This run uses the ASAP7 PDK with modified .lib files. The gates' delay, capacitance and power values were changed, so the results differ from those of the original ASAP7. The other PDK files (.lef, .gds, wire RC) are unchanged.

File: src/rtl/frame_buffer_seq.sv
// frame_buffer_seq: sole master of the 24-bit frame buffer ports.
// LOAD assembles UART bytes (R,G,B) into pixels and writes them in raster
// order. PROCESS streams the frame back out over a valid/ready handshake
// with x/y coordinates, sof and eol markers.
// Optional build macro FB_RX_TIMEOUT_EN: discard a partial pixel after
// TIMEOUT_CYCLES idle cycles in LOAD. The port list is the same either way.
module frame_buffer_seq #(
    parameter int unsigned IMG_WIDTH      = 1280,
    parameter int unsigned IMG_HEIGHT     = 720,
    parameter int unsigned PIXEL_BITS     = 24,
    parameter int unsigned TIMEOUT_CYCLES = 100000,
    localparam int unsigned NPIX = IMG_WIDTH * IMG_HEIGHT,
    localparam int unsigned AW   = $clog2(NPIX),
    localparam int unsigned XW   = $clog2(IMG_WIDTH),
    localparam int unsigned YW   = $clog2(IMG_HEIGHT)
) (
    input  logic                  clk,
    input  logic                  reset,
    input  logic                  start,
    input  logic                  abort,
    input  logic [7:0]            rx_data,
    input  logic                  rx_valid,
    output logic [AW-1:0]         wr_addr,
    output logic [PIXEL_BITS-1:0] wr_data,
    output logic                  wr_en,
    output logic [AW-1:0]         rd_addr,
    input  logic [PIXEL_BITS-1:0] rd_data,
    output logic [PIXEL_BITS-1:0] pix_data,
    output logic                  pix_valid,
    input  logic                  pix_ready,
    output logic [XW-1:0]         pix_x,
    output logic [YW-1:0]         pix_y,
    output logic                  pix_sof,
    output logic                  pix_eol,
    output logic                  busy,
    output logic                  frame_done,
    output logic                  rx_overrun
);

    // Pixels are always three bytes; refuse any other configuration.
    if (PIXEL_BITS != 24 || TIMEOUT_CYCLES == 0) begin : g_bad_cfg
        $error("frame_buffer_seq: PIXEL_BITS must be 24 and TIMEOUT_CYCLES > 0");
    end

    localparam logic [AW-1:0] LAST_ADDR = AW'(NPIX - 1);
    localparam logic [XW-1:0] LAST_X    = XW'(IMG_WIDTH - 1);
    localparam logic [YW-1:0] LAST_Y    = YW'(IMG_HEIGHT - 1);

    typedef enum logic [1:0] {
        S_IDLE,
        S_LOAD,
        S_PROCESS,
        S_DONE
    } state_e;

    state_e                  state_q, state_d;
    logic [1:0]              byte_idx_q, byte_idx_d;
    logic [7:0]              r_q, r_d, g_q, g_d;
    logic [AW-1:0]           wr_addr_q, wr_addr_d;
    logic [PIXEL_BITS-1:0]   wr_data_q, wr_data_d;
    logic                    wr_en_q, wr_en_d;
    logic [AW-1:0]           rd_addr_q, rd_addr_d;
    logic                    rd_inflight_q, rd_inflight_d;
    logic                    rd_done_q, rd_done_d;
    logic                    out_v_q, out_v_d;
    logic [PIXEL_BITS-1:0]   out_data_q, out_data_d;
    logic [XW-1:0]           out_x_q, out_x_d;
    logic [YW-1:0]           out_y_q, out_y_d;
    logic                    out_sof_q, out_sof_d;
    logic                    out_eol_q, out_eol_d;
    logic                    hold_v_q, hold_v_d;
    logic [PIXEL_BITS-1:0]   hold_data_q, hold_data_d;
    logic [XW-1:0]           nx_q, nx_d;
    logic [YW-1:0]           ny_q, ny_d;
    logic                    busy_q, busy_d;
    logic                    frame_done_q, frame_done_d;
    logic                    overrun_q, overrun_d;
`ifdef FB_RX_TIMEOUT_EN
    localparam int unsigned TW = $clog2(TIMEOUT_CYCLES + 1);
    logic [TW-1:0]           tmo_q, tmo_d;
`endif

    // Working signals of the read pipeline.
    logic                    pop;
    logic                    load_out;
    logic [PIXEL_BITS-1:0]   load_data;
    logic [1:0]              occ;

    // Next-state and datapath: FSM, byte assembly, read streaming with skid.
    always_comb begin
        // NOTE: every signal gets a default first so no path leaves one unassigned and infers a latch.
        state_d       = state_q;
        byte_idx_d    = byte_idx_q;
        r_d           = r_q;
        g_d           = g_q;
        wr_addr_d     = wr_addr_q;
        wr_data_d     = wr_data_q;
        wr_en_d       = 1'b0;
        rd_addr_d     = rd_addr_q;
        rd_inflight_d = 1'b0;
        rd_done_d     = rd_done_q;
        out_v_d       = out_v_q;
        out_data_d    = out_data_q;
        out_x_d       = out_x_q;
        out_y_d       = out_y_q;
        out_sof_d     = out_sof_q;
        out_eol_d     = out_eol_q;
        hold_v_d      = hold_v_q;
        hold_data_d   = hold_data_q;
        nx_d          = nx_q;
        ny_d          = ny_q;
        overrun_d     = overrun_q;
        load_out      = 1'b0;
        load_data     = rd_data;
        pop           = out_v_q & pix_ready;
        occ           = 2'(out_v_q) + 2'(hold_v_q) + 2'(rd_inflight_q);
`ifdef FB_RX_TIMEOUT_EN
        tmo_d         = '0;
`endif

        unique case (state_q)
            S_IDLE: begin
                if (rx_valid) overrun_d = 1'b1;
                if (start && !abort) begin
                    state_d    = S_LOAD;
                    wr_addr_d  = '0;
                    byte_idx_d = '0;
                    overrun_d  = 1'b0;
                end
            end

            S_LOAD: begin
                // Advance the pixel index once its write has been presented.
                if (wr_en_q) begin
                    if (wr_addr_q == LAST_ADDR) begin
                        state_d   = S_PROCESS;
                        rd_addr_d = '0;
                        rd_done_d = 1'b0;
                        nx_d      = '0;
                        ny_d      = '0;
                        out_v_d   = 1'b0;
                        hold_v_d  = 1'b0;
                    end else begin
                        wr_addr_d = wr_addr_q + 1'b1;
                    end
                end
                if (rx_valid) begin
                    unique case (byte_idx_q)
                        2'd0: begin
                            r_d        = rx_data;
                            byte_idx_d = 2'd1;
                        end
                        2'd1: begin
                            g_d        = rx_data;
                            byte_idx_d = 2'd2;
                        end
                        default: begin
                            wr_data_d  = {r_q, g_q, rx_data};
                            wr_en_d    = 1'b1;
                            byte_idx_d = 2'd0;
                        end
                    endcase
                end
`ifdef FB_RX_TIMEOUT_EN
                // Idle counter restarts on every byte; on expiry a partial pixel is dropped.
                if (!rx_valid) begin
                    if (tmo_q == TW'(TIMEOUT_CYCLES - 1)) begin
                        tmo_d      = '0;
                        byte_idx_d = 2'd0;
                    end else begin
                        tmo_d = tmo_q + 1'b1;
                    end
                end
`endif
            end

            S_PROCESS: begin
                if (rx_valid) overrun_d = 1'b1;
                // Issue a read only if its data is guaranteed a slot (output or hold).
                if (!rd_done_q && (occ < 2'd2 || (occ == 2'd2 && pop))) begin
                    rd_inflight_d = 1'b1;
                    if (rd_addr_q == LAST_ADDR) rd_done_d = 1'b1;
                    else                        rd_addr_d = rd_addr_q + 1'b1;
                end
                if (!out_v_q || pop) begin
                    if (hold_v_q) begin
                        load_out    = 1'b1;
                        load_data   = hold_data_q;
                        hold_v_d    = rd_inflight_q;
                        hold_data_d = rd_data;
                    end else if (rd_inflight_q) begin
                        load_out  = 1'b1;
                        load_data = rd_data;
                    end else begin
                        out_v_d = 1'b0;
                    end
                end else if (rd_inflight_q) begin
                    hold_v_d    = 1'b1;
                    hold_data_d = rd_data;
                end
                if (load_out) begin
                    out_v_d    = 1'b1;
                    out_data_d = load_data;
                    out_x_d    = nx_q;
                    out_y_d    = ny_q;
                    out_sof_d  = (nx_q == '0) && (ny_q == '0);
                    out_eol_d  = (nx_q == LAST_X);
                    if (nx_q == LAST_X) begin
                        nx_d = '0;
                        ny_d = ny_q + 1'b1;
                    end else begin
                        nx_d = nx_q + 1'b1;
                    end
                end
                if (pop && out_x_q == LAST_X && out_y_q == LAST_Y) begin
                    state_d       = S_DONE;
                    out_v_d       = 1'b0;
                    hold_v_d      = 1'b0;
                    rd_inflight_d = 1'b0;
                end
            end

            default: begin
                if (rx_valid) overrun_d = 1'b1;
                state_d = S_IDLE;
            end
        endcase

        // abort wins over everything, including a coincident start.
        if (abort) begin
            state_d       = S_IDLE;
            byte_idx_d    = 2'd0;
            wr_en_d       = 1'b0;
            out_v_d       = 1'b0;
            hold_v_d      = 1'b0;
            rd_inflight_d = 1'b0;
        end

        busy_d       = (state_d == S_LOAD) || (state_d == S_PROCESS);
        frame_done_d = (state_d == S_DONE);
    end

    // State and datapath registers.
    always_ff @(posedge clk or negedge reset) begin
        if (!reset) begin
            // NOTE: data registers are reset as well so every output reads 0 after reset; this block holds no memory array.
            state_q       <= S_IDLE;
            byte_idx_q    <= '0;
            r_q           <= '0;
            g_q           <= '0;
            wr_addr_q     <= '0;
            wr_data_q     <= '0;
            wr_en_q       <= 1'b0;
            rd_addr_q     <= '0;
            rd_inflight_q <= 1'b0;
            rd_done_q     <= 1'b0;
            out_v_q       <= 1'b0;
            out_data_q    <= '0;
            out_x_q       <= '0;
            out_y_q       <= '0;
            out_sof_q     <= 1'b0;
            out_eol_q     <= 1'b0;
            hold_v_q      <= 1'b0;
            hold_data_q   <= '0;
            nx_q          <= '0;
            ny_q          <= '0;
            busy_q        <= 1'b0;
            frame_done_q  <= 1'b0;
            overrun_q     <= 1'b0;
`ifdef FB_RX_TIMEOUT_EN
            tmo_q         <= '0;
`endif
        end else begin
            // NOTE: non-blocking so every register samples pre-edge values, independent of statement order.
            state_q       <= state_d;
            byte_idx_q    <= byte_idx_d;
            r_q           <= r_d;
            g_q           <= g_d;
            wr_addr_q     <= wr_addr_d;
            wr_data_q     <= wr_data_d;
            wr_en_q       <= wr_en_d;
            rd_addr_q     <= rd_addr_d;
            rd_inflight_q <= rd_inflight_d;
            rd_done_q     <= rd_done_d;
            out_v_q       <= out_v_d;
            out_data_q    <= out_data_d;
            out_x_q       <= out_x_d;
            out_y_q       <= out_y_d;
            out_sof_q     <= out_sof_d;
            out_eol_q     <= out_eol_d;
            hold_v_q      <= hold_v_d;
            hold_data_q   <= hold_data_d;
            nx_q          <= nx_d;
            ny_q          <= ny_d;
            busy_q        <= busy_d;
            frame_done_q  <= frame_done_d;
            overrun_q     <= overrun_d;
`ifdef FB_RX_TIMEOUT_EN
            tmo_q         <= tmo_d;
`endif
        end
    end

    assign wr_addr    = wr_addr_q;
    assign wr_data    = wr_data_q;
    assign wr_en      = wr_en_q;
    assign rd_addr    = rd_addr_q;
    assign pix_data   = out_data_q;
    assign pix_valid  = out_v_q;
    assign pix_x      = out_x_q;
    assign pix_y      = out_y_q;
    assign pix_sof    = out_sof_q;
    assign pix_eol    = out_eol_q;
    assign busy       = busy_q;
    assign frame_done = frame_done_q;
    assign rx_overrun = overrun_q;

endmodule

File: config.mk
export PLATFORM = asap7
export DESIGN_NAME = frame_buffer_seq
export DESIGN_NICKNAME = d
export VERILOG_FILES = /design/src/rtl/frame_buffer_seq.sv
export SDC_FILE = /design/constraint.sdc
export NUM_CORES = 1
export LEC_CHECK = 0
export BUFFER_PORTS_ARGS = -buffer_cell BUFx2_ASAP7_75t_R
export CAP_MARGIN = 15
export CORE_AREA = 1 1 16.4 16.6
export CORNER = TC
export CTS_CLUSTER_SIZE = 20
export DETAILED_ROUTE_END_ITERATION = 12
export DIE_AREA = 0 0 17.4 17.6
export PLACE_DENSITY = 0.87
export SYNTH_ARGS = -nofsm -noshare
export SYNTH_HDL_FRONTEND = slang
export SYNTH_SLANG_ARGS = --single-unit
export TC_NLDM_LIB_FILES = /design/modified/asap7sc7p5t_AO_RVT_TT_nldm_211120.lib /design/modified/asap7sc7p5t_INVBUF_RVT_TT_nldm_220122.lib /design/modified/asap7sc7p5t_OA_RVT_TT_nldm_211120.lib /design/modified/asap7sc7p5t_SIMPLE_RVT_TT_nldm_211120.lib /design/modified/asap7sc7p5t_SEQ_RVT_TT_nldm_220123.lib
File: constraint.sdc
# times in ps, capacitances in fF
create_clock -name clk -period 600 [get_ports clk]
set_clock_uncertainty 5 [all_clocks]
set_input_delay 30 -clock clk [delete_from_list [all_inputs] [get_ports clk]]
set_output_delay 30 -clock clk [all_outputs]
set_load 10 [all_outputs]
File: asap7_excerpts/config.mk
# Excerpt of asap7/config.mk
# A value set with ?= is a default, which the design's own settings replace.
export DONT_USE_CELLS          = *x1p*_ASAP7* *xp*_ASAP7*
export DONT_USE_CELLS          += SDF* ICG*
export IO_PLACER_H             ?= M4
export IO_PLACER_V             ?= M5
export PLACE_DENSITY ?= 0.60
export MIN_ROUTING_LAYER       ?= M2
export MIN_CLK_ROUTING_LAYER   ?= M4
export MAX_ROUTING_LAYER       ?= M7
File: asap7_excerpts/tech.lef
# Excerpt of asap7/lef/asap7_tech_1x_201209.lef
LAYER M1
  TYPE ROUTING ;
  DIRECTION VERTICAL ;
  PITCH 0.036 ;
  WIDTH 0.018 ;
END M1
LAYER M2
  TYPE ROUTING ;
  DIRECTION HORIZONTAL ;
  WIDTH 0.018 ;
  PITCH 0.045 0.036 ;
END M2
LAYER M3
  TYPE ROUTING ;
  DIRECTION VERTICAL ;
  PITCH 0.036 ;
  WIDTH 0.018 ;
END M3
LAYER M4
  TYPE ROUTING ;
  DIRECTION HORIZONTAL ;
  PITCH 0.048 ;
  WIDTH 0.024 ;
END M4
LAYER M5
  TYPE ROUTING ;
  DIRECTION VERTICAL ;
  PITCH 0.048 ;
  WIDTH 0.024 ;
END M5
LAYER M6
  TYPE ROUTING ;
  DIRECTION HORIZONTAL ;
  PITCH 0.064 ;
  WIDTH 0.032 ;
END M6
LAYER M7
  TYPE ROUTING ;
  DIRECTION VERTICAL ;
  PITCH 0.064 ;
  WIDTH 0.032 ;
  TYPE ROUTING ;
  DIRECTION VERTICAL ;
END M7
# Excerpt of asap7/lef/asap7sc7p5t_28_R_1x_220121a.lef
SITE asap7sc7p5t
  CLASS CORE ;
  SIZE 0.054 BY 0.270 ;
END asap7sc7p5t
File: asap7_excerpts/setRC.tcl
# Excerpt of asap7/setRC.tcl
# Resistance in kohm and capacitance in fF, per um of wire. Final timing uses extracted values instead.
set_layer_rc -layer M2 -resistance 4.62311E-02 -capacitance 1.84542E-01
set_layer_rc -layer M3 -resistance 3.63251E-02 -capacitance 1.53955E-01
set_layer_rc -layer M4 -resistance 2.03083E-02 -capacitance 1.89434E-01
set_layer_rc -layer M5 -resistance 1.93005E-02 -capacitance 1.71593E-01
set_layer_rc -layer M6 -resistance 1.18619E-02 -capacitance 1.76146E-01
set_layer_rc -layer M7 -resistance 1.25311E-02 -capacitance 1.47030E-01
set_wire_rc -signal -resistance 3.23151E-02 -capacitance 1.73323E-01
set_wire_rc -clock -resistance 5.13971E-02 -capacitance 1.44549E-01
File: asap7_excerpts/modified/cells.lib
/* modified .lib: these are not the original PDK's values */
/* Excerpt of the modified library that the flow read. Cells: for some kinds of gate, the type with
   the most instances after synthesis of run 1. Some cells of the worst setup path after synthesis
   of run 1 are included. Delay tables are given for some arcs of that path, cut to the rows and
   columns near its slews and loads. Of an arc's conditions, only those that set its delay on the
   path are kept. The other tables are samples, cut to their first index points. All files have the
   units and conditions of the first. Everything else is left out. */
/* /design/modified/asap7sc7p5t_AO_RVT_TT_nldm_211120.lib (modified) */
library (asap7sc7p5t_AO_RVT_TT_nldm_211120) {
  delay_model : table_lookup;
  capacitive_load_unit (1,ff);
  leakage_power_unit : "1pW";
  time_unit : "1ps";
  voltage_unit : "1V";
  nom_voltage : 0.7;
  lu_table_template (delay_template_7x7_x1) {
    variable_1 : input_net_transition;
    variable_2 : total_output_net_capacitance;
  }
  power_lut_template (power_template_7x7_x1) {
    variable_1 : input_transition_time;
    variable_2 : total_output_net_capacitance;
  }
  cell (AO21x1_ASAP7_75t_R) {
    area : 0.08748;
    leakage_power () {
      value : 64.3065;
    }
    pin (Y) {
      direction : output;
      function : "(A1 * A2) + (B)";
      max_capacitance : 46.08;
      timing () {
        related_pin : "A1";
        timing_sense : positive_unate;
        timing_type : combinational;
        cell_rise (delay_template_7x7_x1) {
          index_1 ("5, 10, 20");
          index_2 ("0.72, 1.44, 2.88");
          values ( \
            "25.5793, 30.5999, 39.7228", \
            "27.279, 32.2971, 41.4116", \
            "30.4011, 35.4245, 44.5576" \
          );
        }
      }
      internal_power () {
        related_pin : "B";
        when : "(!A1 * !A2)";
        rise_power (power_template_7x7_x1) {
          index_1 ("5, 10");
          index_2 ("0.72, 1.44, 2.88");
          values ( \
            "0.0879326, 0.0914596, 0.0943472", \
            "0.0843134, 0.0876412, 0.0906349" \
          );
        }
      }
    }
    pin (A1) {
      direction : input;
      capacitance : 0.561585;
    }
    pin (A2) {
      direction : input;
      capacitance : 0.57572;
    }
    pin (B) {
      direction : input;
      capacitance : 0.576444;
    }
  }
}
/* /design/modified/asap7sc7p5t_INVBUF_RVT_TT_nldm_220122.lib (modified) */
library (asap7sc7p5t_INVBUF_RVT_TT_nldm_211120) {
  lu_table_template (delay_template_7x7_x1) {
    variable_1 : input_net_transition;
    variable_2 : total_output_net_capacitance;
  }
  cell (BUFx2_ASAP7_75t_R) {
    area : 0.0729;
    leakage_power () {
      value : 57.2989;
    }
    pin (Y) {
      direction : output;
      function : "A";
      max_capacitance : 92.16;
    }
    pin (A) {
      direction : input;
      capacitance : 0.518251;
    }
  }
  cell (BUFx6f_ASAP7_75t_R) {
    area : 0.1458;
    pin (Y) {
      direction : output;
      function : "A";
      max_capacitance : 184.32;
      timing () {
        related_pin : "A";
        timing_sense : positive_unate;
        timing_type : combinational;
        cell_fall (delay_template_7x7_x1) {
          index_1 ("20, 40, 80");
          index_2 ("2.88, 5.76");
          values ( \
            "32.9536, 36.3923", \
            "42.2742, 45.8836", \
            "55.1467, 59.0756" \
          );
        }
      }
    }
    pin (A) {
      direction : input;
      capacitance : 1.16678;
    }
  }
  cell (INVx1_ASAP7_75t_R) {
    area : 0.04374;
    leakage_power () {
      value : 24.0446;
    }
    pin (Y) {
      direction : output;
      function : "!A";
      max_capacitance : 46.08;
      timing () {
        related_pin : "A";
        timing_sense : negative_unate;
        timing_type : combinational;
        cell_fall (delay_template_7x7_x1) {
          index_1 ("40, 80");
          index_2 ("11.52, 23.04");
          values ( \
            "79.4094, 134.28", \
            "100.694, 155.634" \
          );
        }
      }
    }
    pin (A) {
      direction : input;
      capacitance : 0.781109;
    }
  }
}
/* /design/modified/asap7sc7p5t_OA_RVT_TT_nldm_211120.lib (modified) */
library (asap7sc7p5t_OA_RVT_TT_nldm_211120) {
  lu_table_template (delay_template_7x7_x1) {
    variable_1 : input_net_transition;
    variable_2 : total_output_net_capacitance;
  }
  cell (OA21x2_ASAP7_75t_R) {
    area : 0.10206;
    leakage_power () {
      value : 122.697;
    }
    pin (Y) {
      direction : output;
      function : "(A1 * B) + (A2 * B)";
      max_capacitance : 92.16;
      timing () {
        related_pin : "A1";
        timing_sense : positive_unate;
        timing_type : combinational;
        cell_rise (delay_template_7x7_x1) {
          index_1 ("5, 10, 20");
          index_2 ("1.44, 2.88, 5.76");
          values ( \
            "31.342, 36.8219, 46.3332", \
            "33.6019, 39.0781, 48.5776", \
            "38.5207, 43.9137, 53.4299" \
          );
        }
      }
    }
    pin (A1) {
      direction : input;
      capacitance : 0.549137;
    }
    pin (A2) {
      direction : input;
      capacitance : 0.579042;
    }
    pin (B) {
      direction : input;
      capacitance : 0.566927;
    }
  }
}
/* /design/modified/asap7sc7p5t_SIMPLE_RVT_TT_nldm_211120.lib (modified) */
library (asap7sc7p5t_SIMPLE_RVT_TT_nldm_211120) {
  lu_table_template (delay_template_7x7_x1) {
    variable_1 : input_net_transition;
    variable_2 : total_output_net_capacitance;
  }
  power_lut_template (power_template_7x7_x1) {
    variable_1 : input_transition_time;
    variable_2 : total_output_net_capacitance;
  }
  cell (AND2x4_ASAP7_75t_R) {
    area : 0.1458;
    pin (Y) {
      direction : output;
      function : "(A * B)";
      max_capacitance : 184.32;
      timing () {
        related_pin : "B";
        timing_sense : positive_unate;
        timing_type : combinational;
        cell_rise (delay_template_7x7_x1) {
          index_1 ("40, 80, 160");
          index_2 ("2.88, 5.76");
          values ( \
            "52.587, 59.3956", \
            "64.6815, 71.5574", \
            "80.4186, 87.6687" \
          );
        }
      }
    }
    pin (A) {
      direction : input;
      capacitance : 1.0535;
    }
    pin (B) {
      direction : input;
      capacitance : 1.01601;
    }
  }
  cell (AND3x1_ASAP7_75t_R) {
    area : 0.08748;
    leakage_power () {
      value : 78.5928;
    }
    pin (Y) {
      direction : output;
      function : "(A * B * C)";
      max_capacitance : 46.08;
    }
    pin (A) {
      direction : input;
      capacitance : 0.607448;
    }
    pin (B) {
      direction : input;
      capacitance : 0.569605;
    }
    pin (C) {
      direction : input;
      capacitance : 0.568859;
    }
  }
  cell (MAJx2_ASAP7_75t_R) {
    area : 0.13122;
    leakage_power () {
      value : 84.5556;
    }
    pin (Y) {
      direction : output;
      function : "(A * B) + (A * C) + (B * C)";
      max_capacitance : 92.16;
      timing () {
        related_pin : "A";
        timing_sense : positive_unate;
        timing_type : combinational;
        cell_rise (delay_template_7x7_x1) {
          index_1 ("5, 10");
          index_2 ("1.44, 2.88");
          values ( \
            "22.4607, 26.4463", \
            "23.9896, 27.9673" \
          );
        }
      }
    }
    pin (A) {
      direction : input;
      capacitance : 0.549809;
    }
    pin (B) {
      direction : input;
      capacitance : 1.03749;
    }
    pin (C) {
      direction : input;
      capacitance : 0.882289;
    }
  }
  cell (NAND2x1_ASAP7_75t_R) {
    area : 0.08748;
    leakage_power () {
      value : 61.1278;
    }
    pin (Y) {
      direction : output;
      function : "(!A) + (!B)";
      max_capacitance : 46.08;
      timing () {
        related_pin : "A";
        timing_sense : negative_unate;
        timing_type : combinational;
        cell_rise (delay_template_7x7_x1) {
          index_1 ("5, 10, 20");
          index_2 ("0.72, 1.44, 2.88");
          values ( \
            "10.4809, 13.4747, 19.314", \
            "12.2134, 15.3055, 21.1254", \
            "15.9082, 18.942, 24.834" \
          );
        }
      }
      internal_power () {
        related_pin : "B";
        rise_power (power_template_7x7_x1) {
          index_1 ("5, 10");
          index_2 ("0.72, 1.44, 2.88");
          values ( \
            "0.155116, 0.161286, 0.166284", \
            "0.149014, 0.153848, 0.15944" \
          );
        }
      }
    }
    pin (A) {
      direction : input;
      capacitance : 1.11891;
    }
    pin (B) {
      direction : input;
      capacitance : 1.11907;
    }
  }
  cell (NOR2x1_ASAP7_75t_R) {
    area : 0.08748;
    leakage_power () {
      value : 38.5695;
    }
    pin (Y) {
      direction : output;
      function : "(!A * !B)";
      max_capacitance : 46.08;
      timing () {
        related_pin : "A";
        timing_sense : negative_unate;
        timing_type : combinational;
        cell_rise (delay_template_7x7_x1) {
          index_1 ("5, 10");
          index_2 ("0.72, 1.44");
          values ( \
            "9.4011, 12.243", \
            "10.9242, 13.7885" \
          );
        }
      }
    }
    pin (A) {
      direction : input;
      capacitance : 1.26171;
    }
    pin (B) {
      direction : input;
      capacitance : 1.28165;
    }
  }
  cell (OR4x1_ASAP7_75t_R) {
    area : 0.10206;
    leakage_power () {
      value : 37.3073;
    }
    pin (Y) {
      direction : output;
      function : "(A) + (B) + (C) + (D)";
      max_capacitance : 46.08;
      timing () {
        related_pin : "B";
        timing_sense : positive_unate;
        timing_type : combinational;
        cell_fall (delay_template_7x7_x1) {
          index_1 ("40, 80");
          index_2 ("0.72, 1.44");
          values ( \
            "53.5647, 58.7135", \
            "62.7252, 68.1504" \
          );
        }
      }
    }
    pin (A) {
      direction : input;
      capacitance : 0.566366;
    }
    pin (B) {
      direction : input;
      capacitance : 0.524262;
    }
    pin (C) {
      direction : input;
      capacitance : 0.520388;
    }
    pin (D) {
      direction : input;
      capacitance : 0.53887;
    }
  }
  cell (TIEHIx1_ASAP7_75t_R) {
    area : 0.04374;
    leakage_power () {
      value : 0.657625;
    }
    pin (H) {
      direction : output;
      function : "1";
    }
  }
  cell (XNOR2x1_ASAP7_75t_R) {
    area : 0.17496;
    pin (Y) {
      direction : output;
      function : "(A * B) + (!A * !B)";
      max_capacitance : 46.08;
      timing () {
        related_pin : "B";
        timing_sense : negative_unate;
        timing_type : combinational;
        when : "!A";
        cell_rise (delay_template_7x7_x1) {
          index_1 ("20, 40, 80");
          index_2 ("0.72, 1.44");
          values ( \
            "25.1518, 30.7777", \
            "31.5821, 38.264", \
            "40.7633, 49.1317" \
          );
        }
      }
    }
    pin (A) {
      direction : input;
      capacitance : 1.398;
    }
    pin (B) {
      direction : input;
      capacitance : 1.39504;
    }
  }
  cell (XNOR2x2_ASAP7_75t_R) {
    area : 0.16038;
    leakage_power () {
      value : 125.365;
    }
    pin (Y) {
      direction : output;
      function : "(A * B) + (!A * !B)";
      max_capacitance : 92.16;
    }
    pin (A) {
      direction : input;
      capacitance : 0.894843;
    }
    pin (B) {
      direction : input;
      capacitance : 0.86512;
    }
  }
}
/* /design/modified/asap7sc7p5t_SEQ_RVT_TT_nldm_220123.lib (modified) */
library (asap7sc7p5t_SEQ_RVT_TT_nldm_220123) {
  lu_table_template (delay_template_7x7) {
    variable_1 : input_net_transition;
    variable_2 : total_output_net_capacitance;
  }
  power_lut_template (passive_power_template_7x1) {
    variable_1 : input_transition_time;
  }
  cell (DFFASRHQNx1_ASAP7_75t_R) {
    area : 0.37908;
    leakage_power () {
      value : 141.392;
    }
    pin (QN) {
      direction : output;
      function : "IQN";
      max_capacitance : 46.08;
      timing () {
        related_pin : "CLK";
        timing_sense : non_unate;
        timing_type : rising_edge;
        cell_rise (delay_template_7x7) {
          index_1 ("5, 10, 20");
          index_2 ("2.88, 5.76");
          values ( \
            "85.1521, 103.632", \
            "87.4168, 105.898", \
            "91.823, 110.298" \
          );
        }
      }
    }
    pin (CLK) {
      direction : input;
      capacitance : 0.462899;
      internal_power () {
        when : "(!D * !RESETN * !SETN * !QN)";
        rise_power (passive_power_template_7x1) {
          index_1 ("5, 10, 20");
          values ( \
            "0.291045, 0.287878, 0.282559" \
          );
        }
      }
    }
    pin (D) {
      direction : input;
      capacitance : 0.561679;
    }
    pin (RESETN) {
      direction : input;
      capacitance : 0.73979;
    }
    pin (SETN) {
      direction : input;
      capacitance : 1.07945;
    }
    ff (IQN,IQNN) {
      clear : "!SETN";
      clocked_on : "CLK";
      next_state : "!D";
      preset : "!RESETN";
    }
  }
}
Results with the modified .lib:
; ---- After elaboration in Yosys (flattened, before gate mapping)
; Cells that the tools add are included.
[classes]
addsub = 6
reduce_logical = 35
n_mux = 68
n_eq_ne = 30
magnitude_cmp = 1
bitwise_logic = 2
[op_table]
columns = op, count
row1 = 20-bit 2-to-1 mux, 7
row2 = 24-bit 2-to-1 mux, 5
row3 = 20-bit one-hot mux with 2 select lines, 2
row4 = 11-bit 2-to-1 mux, 4
row5 = 20-bit by 1-bit adder with 20-bit output (second input constant), 2
row6 = 20-bit == test (second input constant), 2
row7 = 10-bit 2-to-1 mux, 4
row8 = 1-bit 2-to-1 mux, 29
row9 = 11-bit == test (second input constant), 2
row10 = 11-bit one-hot mux with 2 select lines, 1
row11 = 2-bit != test (second input constant), 10
row12 = 5-bit != test (second input constant), 4
row13 = 10-bit one-hot mux with 2 select lines, 1
row14 = 2-bit 2-to-1 mux, 8
row15 = 3-bit AND reduction, 5
row16 = 5-bit AND reduction, 3
row17 = 3-bit != test (second input constant), 4
row18 = 4-bit AND reduction, 3
row19 = 11-bit by 1-bit adder with 11-bit output (second input constant), 1
row20 = 11-bit zero test, 1
row21 = 10-bit by 1-bit adder with 10-bit output (second input constant), 1
row22 = 10-bit == test (second input constant), 1
row23 = 10-bit zero test, 1
row24 = 2-bit == test (second input constant), 4
row25 = 18 further kinds, 37
[totals]
input_bits = 38
out_inout_bits = 116
register_bits = 184

; ---- Logic depth before layout (Yosys ltp)
; Gate-level depths: netlist of run 1.
[logic_depth]
depth_word = 10
ltp_mapped = 10
ltp_nobuf = 6

; ---- Least setup slack after synthesis of run 1
; Ideal clock, no wire load.
[synth_path]
kind = register to register
startpoint = register wr_addr_q[14] (netlist: wr_addr[14])
endpoint = register wr_addr_q[3] (netlist: wr_addr[3])
t_required_ps = 564.2
t_arrival_ps = 515.9
setup_slack_ps = 48.3
setup_ps = 30.8
period_less_slack_ps = 551.7
n_path_buf = 1
path_stages_with_launch = 8
path_cell_list = DFFASRHQNx1 > INVx1 > OR5x1 > OR4x1 > BUFx6f > AND5x2 > XNOR2x1 > AND2x4
[synth_between]
elab_chain_cells = 3
[synth_rtl]
columns = item, line_no
row1 = "start, declared", 59  ; logic [AW-1:0] wr_addr_q, wr_addr_d;
row2 = "start signal, assigned", 279  ; wr_addr_q <= wr_addr_d;
row3 = 20-bit == test, 135  ; if (wr_addr_q == LAST_ADDR) begin
row4 = 2-bit != test (no source line), --
row5 = 4-bit AND reduction (no source line), --
; No other way between the ends.
; A chain may end at the register's enable or synchronous reset.

; ---- Final worst setup path of run 1
[layout_path]
startpoint = register wr_addr_q[9] (netlist: wr_addr[9])
endpoint = register wr_addr_q[10] (netlist: wr_addr[10])
[layout_between]
elab_chain_cells = 4
word_cells_on_any_way = 7
cone_classes = add/sub: 1 / eq/ne: 2 / mux: 3 / reduce/logical: 1
[layout_rtl]
columns = item, line_no
row1 = 20-bit by 1-bit adder with 20-bit output, 144  ; wr_addr_d = wr_addr_q + 1'b1;
row2 = 20-bit 2-to-1 mux, 135
row3 = 20-bit 2-to-1 mux, 134  ; if (wr_en_q) begin
row4 = 20-bit one-hot mux with 2 select lines, 121  ; unique case (state_q)
; Several ways; a longest one is shown, not always the timed one. The select of a mux whose other input is x is not followed.

; ---- Use of the excerpt's cells after synthesis of run 1
[synth_cell_usage]
columns = cell, count, area_um2
row1 = DFFASRHQNx1, 184, 69.751
row2 = INVx1, 133, 5.817
row3 = AO21x1, 80, 6.998
row4 = NAND2x1, 74, 6.474
row5 = NOR2x1, 50, 4.374
row6 = OA21x2, 44, 4.491
row7 = AND3x1, 43, 3.762
row8 = BUFx2, 43, 3.135
row9 = OR4x1, 27, 2.756
row10 = BUFx6f, 7, 1.021
row11 = XNOR2x2, 5, 0.802
row12 = AND2x4, 4, 0.583
row13 = XNOR2x1, 3, 0.525
row14 = MAJx2, 1, 0.131
row15 = TIEHIx1, 1, 0.044
row16 = types not in the excerpt (26), 218, 24.319
row17 = all cells, 917, 134.982

; ---- Slew, load and delay along the worst setup path after synthesis of run 1
; Ideal clock, no wire load.
[synth_launch]
kind = register to register
launch_clock_arrival_ps = 0.0
[synth_arcs]
columns = cell, arc, edges, input_transition_ps, load_cap_fF, arc_delay_ps, out_arrival_ps
row1 = DFFASRHQNx1, CLK -> QN, rise -> rise, 0.0, 3.17, 84.7, 84.7
row2 = INVx1, A -> Y, rise -> fall, 54.7, 11.61, 87.6, 172.4
row3 = OR5x1, B -> Y, fall -> fall, 124.0, 3.79, 99.1, 271.5
row4 = OR4x1, B -> Y, fall -> fall, 49.8, 1.17, 59.0, 330.6
row5 = BUFx6f, A -> Y, fall -> fall, 22.6, 5.76, 37.6, 368.2
row6 = AND5x2, E -> Y, fall -> fall, 17.8, 3.01, 66.5, 434.7
row7 = XNOR2x1, B -> Y, fall -> rise, 33.4, 1.02, 32.1, 466.7
row8 = AND2x4, B -> Y, rise -> rise, 46.8, 0.56, 49.1, 515.9
[synth_path_end]
t_arrival_ps = 515.9
t_required_ps = 564.2
setup_slack_ps = 48.3

Results with the modified .lib:
==> impl_metrics.json, run 1 <==
{
  "status": "completed",
  "synthArstFlopShare_pct": 100,
  "max_freq_mhz": 1750,
  "totalNegativeSetupSlack_ps": 0,
  "finalHoldViolCount": 0,
  "critPathTopFamily": "simple AND/OR/NAND/NOR gates",
  "route.final.wire_length_um": 2900,
  "worst_setup_path_end_kind": "register",
  "dr.pass1.iters": 4,
  "timing.max_slew.rel_slack_pct": 26.8,
  "p_switching_uw": 219,
  "timing.critical_path.slowest_stage_cell": "DFFASRHQNx1",
  "die_h_um": 17.6,
  "io_buffer_count": 153,
  "clock_power_share_pct": 39.4,
  "postLayoutCellArea_sq_um": 170,
  "critPathMaxStageDelay_ps": 104,
  "drt_first_iter_violations": 332,
  "synth_top_flop_cell": "DFFASRHQNx1",
  "cts_max_level": 4,
  "grt_first_pass_wirelength_um": 4610,
  "irDropWorstVdd_uv": 1520,
  "synthesis_warning_total": 1,
  "number_of_vias_after_detailed_routing": 10259,
  "post_synthesis_cell_area_sq_um": 135,
  "grt.total_usage_pct": 11.4,
  "die_area_sq_um": 306,
  "timing.max_cap.violations": 0,
  "min-delay-path-class": "in2reg",
  "routabilityCongestion": 0.592,
  "initial_core_util_pct": 57.2,
  "globalRoute.totalOverflow": 0,
  "ctsHoldBuffers": 121,
  "grt_max_degree": 72,
  "yosysTopAreaCell": "DFFASRHQNx1",
  "drt-vias-per-instance": 6.92,
  "rows": 57,
  "maxSlewViolCount": 0,
  "power.density_cell_area_nw_per_um2": 3800,
  "boundaryPins": 154,
  "synth.area.top_cells": "DFFASRHQNx1 52%, AO21x1 5.2%, NAND2x1 4.8%, INVx1 4.3%, AOI21x1 4.1%",
  "clock_sinks": 184,
  "postCtsSetupBuffers": 0,
  "antenna_cells_inserted": 0,
  "avgRoutedWirePerCell_um": 1.95,
  "clockRootBuffer": "BUFx4",
  "worstPathCellList": "OR4x1 > OR5x1 > OR4x1 > NAND2x1 > OR5x1 > AND3x2",
  "syn_area_per_cell_sq_um": 0.147,
  "layout_min_cycle_time_ps": 570,
  "leakage_uw": 0.0734,
  "cp.required_ps": 706,
  "synth.yosys.seq_area_share_pct": 51.7,
  "die_x_um": 17.4,
  "design.core.area_sq_um": 236,
  "grt_pass1_vias": 9542,
  "area_share_of_the_largest_cell_type_after_synthesis_pct": 51.7,
  "cp_data_arrival_time_ps": 676,
  "setup_viol": 0,
  "fin_crit_sh_pct": 95.0,
  "internal_power_uw": 425,
  "worstSetupPathType": "reg2reg",
  "synth-seq-cells": 184,
  "grt_setup_unrepaired": "false",
  "cts.path.max_buffers": 2,
  "timing.critical_path.fanout_max": 12,
  "seq_power_share_pct": 49.0,
  "drc": 0,
  "critical_path.n_buffers_inverters": 0,
  "layout.nets": 1393,
  "final_layout_size_suffix_gt1_share_pct": 33.3,
  "post_dp_cell_area_sq_um": 155,
  "netlist_instances": 917,
  "synth_cell_type_count": 41,
  "comb_power_share_pct": 11.6,
  "clk_pin_slew_worst_paths_ps": 34,
  "worstSkewPairLatency_ps": 142,
  "clock_tree_from_tritoncts": "done",
  "post-dp-hpwl_um": 1940,
  "worst_pin_slew_ps": 234,
  "cts_buffers": 17,
  "critical_path.startpoint_type": "register",
  "detail-route-antenna-nets": 0,
  "design_power_total_uw": 644,
  "p_r_area_growth_vs_syn_pct": 25.7,
  "switching_share_pct": 34.0
}
-- routing by layer --
layer	track usage (%)	vias to the layer above	wire (um)	share of wire [%]
M1	-	3753	-	-
M5	2.68	0	90	3.1
M2	25.3	5610	919	32
M6	0	0	0	0
M7	0	-	0	0
M4	2.88	115	333	11
M3	25.0	781	1550	54
-- placed cells by master, fill, tap and decap left out, types with 12 or more instances in the layout --
cell         netlist  routed
BUFx3              7      12
TIEHIx1            1     184
OR3x1             26      26
OA21x2            44      44
OA211x2           35      35
DFFASRHQNx1      184     184
NAND2x1           74      74
OAI21x1           25      25
AND2x2            16      16
NOR2x1            50      50
OR2x2             12      12
AOI21x1           47      47
INVx1            133     133
OR4x1             27      27
BUFx2             43     274
AND3x1            43      43
AO21x1            80      80
BUFx10             0      16
-- power groups by stage --
| stage | registers, uW | logic (uW) | clock network (uW) |
|---|---|---|---|
| after global routing | 316 | 78.9 | 266 |
| final | 316 | 74.7 | 254 |
| after floorplan | 325 | 46.6 | 0 |
| after global placement | 326 | 62.3 | 0 |
| after CTS | 316 | 73.2 | 255 |
| after detailed placement | 326 | 62.9 | 0 |
-- synth_stat cells (2+ instances only) --
cell         instances
DFFASRHQNx1        184
INVx1              133
AO21x1              80
NAND2x1             74
NOR2x1              50
AOI21x1             47
OA21x2              44
AND3x1              43
BUFx2               43
OA211x2             35
OR4x1               27
OR3x1               26
OAI21x1             25
AND2x2              16
OR2x2               12
OR5x1               10
AND4x1               8
BUFx3                7
BUFx6f               7
AND4x2               5
AO32x1               5
XNOR2x2              5
AND2x4               4
NOR3x1               4
AND5x1               3
XNOR2x1              3
AO22x1               2
NAND3x1              2
-- path summary, 6_finish.rpt --
check,startpoint,end,slack (ps),cells past startpoint
setup reg to reg,wr_addr[9]$_DFFE_PN0P_,wr_addr[10]$_DFFE_PN0P_,30,6
hold reg to reg,wr_data[18]$_DFFE_PN0P_,wr_data[18]$_DFFE_PN0P_,77,1
setup / recovery,wr_addr[9]$_DFFE_PN0P_,wr_addr[10]$_DFFE_PN0P_,30,6
max in group asynchronous,reset,pix_x[7]$_DFFE_PN0P_,505,5
min in group asynchronous,reset,ny_q[7]$_DFFE_PN0P_,9,5
hold / removal,rd_data[20],pix_data[20]$_DFFE_PN0P_,3,6
-- area by class of cell --
class                   instances  area (sq um)
inverters                     134          5.92
clock inverters                14          2.25
flip-flops and latches        184          69.8
tie cells                     184          8.05
multi-input cells             541          54.5
well taps                     114          3.32
fillers                      1104          66.3
repair buffers                293          22.1
clock buffers                  18          3.81
-- stage by stage --
stage	util, %	hold WS [ps]	std cells	setup WS, ps
6_report	71.9	3.35	1482	29.8
5_1_grt	71.9	1.31	1482	24.8
4_1_cts	71.8	0.526	1480	35.9
3_5_place_dp	65.5	51.9	1327	41.9
3_3_place_gp	65.5	53.2	1327	48.6
2_1_floorplan	-	-2.72	1100	48.3
-- cell families after synthesis --
kind of cell	count (synthesis)	share of synthesized area, %
AO/OA/AOI/OAI	243	19.0
adder cells (fa/ha/maj)	1	0.0972
AND/OR/NAND/NOR	288	20.2
buffers and inverters	191	7.92
flip-flops	184	51.7
XOR/XNOR	9	1.10
other	1	0.0324
-- worst reg2reg max path, stage delays in order, from the launching register on --
cell and delay (ps):
DFFASRHQNx1 104, OR4x1 69, OR5x1 88, OR4x1 91
NAND2x1 67, OR5x1 60, AND3x2 60
-- flip-flops by register name (all words and copies together) (netlist names), 11 cells and up --
register     flops
hold_data_q     24
pix_data        24
wr_data         24
rd_addr         20
wr_addr         20
nx_q            11
pix_x           11
Power figures use the tool's default switching activity.
==> run 2: changes to the inputs <==
Settings changed: ABC_AREA set to 0, CELL_PAD_IN_SITES_DETAIL_PLACEMENT set to 0, CELL_PAD_IN_SITES_GLOBAL_PLACEMENT set to 1, CORE_AREA 1 1 16.4 16.6 to 1 1 18.1 18.3, DIE_AREA 0 0 17.4 17.6 to 0 0 19.1 19.3, PLACE_DENSITY 0.87 to 0.79.
Results with the modified .lib:
==> run 2 against run 1 <==
  * Non-clock buffer count increased by 11
  * Sequential share of layout area decreased by 0.32 points
  * Combinational power increased by 0.9%
  * Largest cell class unchanged
  * Largest power group unchanged
==> impl_metrics.json, run 2 (synthesized netlist as in run 1, its figures left out) <==
{
  "globalRoute.totalOverflow": 0,
  "drc": 0,
  "number_of_vias_after_detailed_routing": 10088,
  "leakage_uw": 0.0747,
  "worst_pin_slew_ps": 248,
  "worstSetupPathType": "reg2reg",
  "irDropWorstVdd_uv": 2000,
  "layout.cells.most_common_list": "278 x BUFx2, 184 x DFFASRHQNx1, 184 x TIEHIx1",
  "grt_setup_unrepaired": "false",
  "timing.max_cap.violations": 0,
  "layout_min_cycle_time_ps": 557,
  "totalNegativeSetupSlack_ps": 0,
  "status": "completed",
  "grt_pass1_vias": 9245,
  "final_layout_size_suffix_gt1_share_pct": 33.9,
  "clockRootBuffer": "BUFx4",
  "max_freq_mhz": 1790,
  "dr.pass1.iters": 4,
  "layout.nets": 1404,
  "worstSkewPairLatency_ps": 142,
  "die_area_sq_um": 369,
  "timing.critical_path.slowest_stage_cell": "AND5x2",
  "rows": 63,
  "final_common_cell": "BUFx2",
  "antenna_cells_inserted": 0,
  "cpMostUsedCell": "OR4x1",
  "finalHoldViolCount": 0,
  "register_area_sq_um": 69.8,
  "drt-vias-per-instance": 6.70,
  "detail-route-antenna-nets": 0,
  "maxSlewViolCount": 0,
  "power.density_cell_area_nw_per_um2": 3820,
  "postCtsSetupBuffers": 0,
  "drt_first_iter_violations": 233,
  "setup_viol": 0,
  "avgRoutedWirePerCell_um": 1.90,
  "boundaryPins": 154,
  "min-delay-path-class": "in2reg",
  "route.final.wire_length_um": 2860,
  "die_h_um": 19.3,
  "clock_tree_from_tritoncts": "done",
  "fin_crit_sh_pct": 92.9,
  "grt.total_usage_pct": 9.54,
  "cts.path.max_buffers": 2,
  "die_x_um": 19.1,
  "cts_buffers": 17,
  "total_area_of_multi_input_combinational_cells_sq_um": 54.5,
  "cp_data_arrival_time_ps": 673,
  "grt_first_pass_wirelength_um": 4590,
  "cts_max_level": 4,
  "critPathMaxStageDelay_ps": 105,
  "timing.critical_path.fanout_max": 8,
  "routabilityCongestion": 0.522,
  "worstPathCellList": "OR4x1 > OR5x1 > OR4x1 > AND5x2 > XNOR2x1 > AND2x4",
  "grt_max_degree": 84,
  "dp_slack_ps": 42.4,
  "cp.required_ps": 715,
  "critical_path.startpoint_type": "register",
  "clk_pin_slew_worst_paths_ps": 29,
  "design.core.area_sq_um": 290,
  "post-dp-hpwl_um": 2000,
  "initial_core_util_pct": 46.5,
  "timing.max_slew.rel_slack_pct": 22.4,
  "worst_setup_path_end_kind": "register",
  "filler_cell_count": 1582,
  "p_r_area_growth_vs_syn_pct": 26.7,
  "io_buffer_count": 153,
  "post_layout_worst_setup_margin_ps": 42.6,
  "clock_sinks": 184
}
==> run 2: changes by cell type in the layout (fill, tap and decap cells not counted) <==
| cell | delta |
|---|---|
| BUFx2 | +4 |
| BUFx24 | +3 |
| BUFx3 | +6 |
| BUFx4f | +1 |
| BUFx6f | +2 |
| CKINVDCx5p33 | -3 |
| CKINVDCx6p67 | -1 |
| INVx2 | +3 |
| INVx4 | -1 |
| INVx5 | -1 |
| INVx6 | -2 |
==> run 2: final timing paths <==
kind | from | to | slack (ps) | cells after the start
max | wr_addr[8]$_DFFE_PN0P_ | wr_addr[3]$_DFFE_PN0P_ | 43 | 6
min | rd_data[15] | pix_data[15]$_DFFE_PN0P_ | 7 | 6
max reg2reg | wr_addr[8]$_DFFE_PN0P_ | wr_addr[3]$_DFFE_PN0P_ | 43 | 6
min reg2reg | pix_data[4]$_DFFE_PN0P_ | pix_data[4]$_DFFE_PN0P_ | 76 | 1
max in group asynchronous | reset | pix_data[12]$_DFFE_PN0P_ | 454 | 6
min in group asynchronous | reset | pix_x[5]$_DFFE_PN0P_ | 20 | 6
==> run 2: where the power goes <==
part	total (uW)	switching [uW]	internal [uW]
registers	316	10.2	306
clock network	261	142	119
logic	75.4	49.6	25.7
total	652	202	450
==> run 2: final cells by class <==
class,instances,area share [%]
sequential,184,40.8
multi-input combinational,541,31.9
timing repair buffer,304,13.5
tie,184,4.71
inverter,134,3.46
clock buffer,23,3.10
tap,126,2.15
clock inverter,9,0.401
==> run 2: repair_timing <==
| item | 4_1_cts | 5_1_grt |
|---|---|---|
| hold endpoints to repair | 165 | 8 |
| hold buffers | 119 | 7 |
| endpoints found under the setup margin | 0 | 0 |
==> run 2: metal layers <==
layer	routed length (um)	global-route usage, %
M2	1120	22.4
M3	1440	19.7
M4	214	2.26
M5	85	2.28
M6	0	0
M7	0	0
==> run 2: worst max-delay path: cells and delay by family, from the launching register on <==
kind          cells  cell delay, ps
xor+xnor          1              33
simple gates      5             402
flops             1              98
==> run 2: per-stage QoR <==
stage                     power (uW)  hold WS, ps  utilization [%]  cell area, sq um  std cells
after global placement           389         58.5             53.7               156       1347
after global routing             671        0.116             58.9               171       1505
after floorplan                  371        -2.72                -               143       1100
after CTS                        655      0.00140             58.7               171       1498
final                            652         6.59             58.9               171       1505
after detailed placement         390         55.0             53.7               156       1347
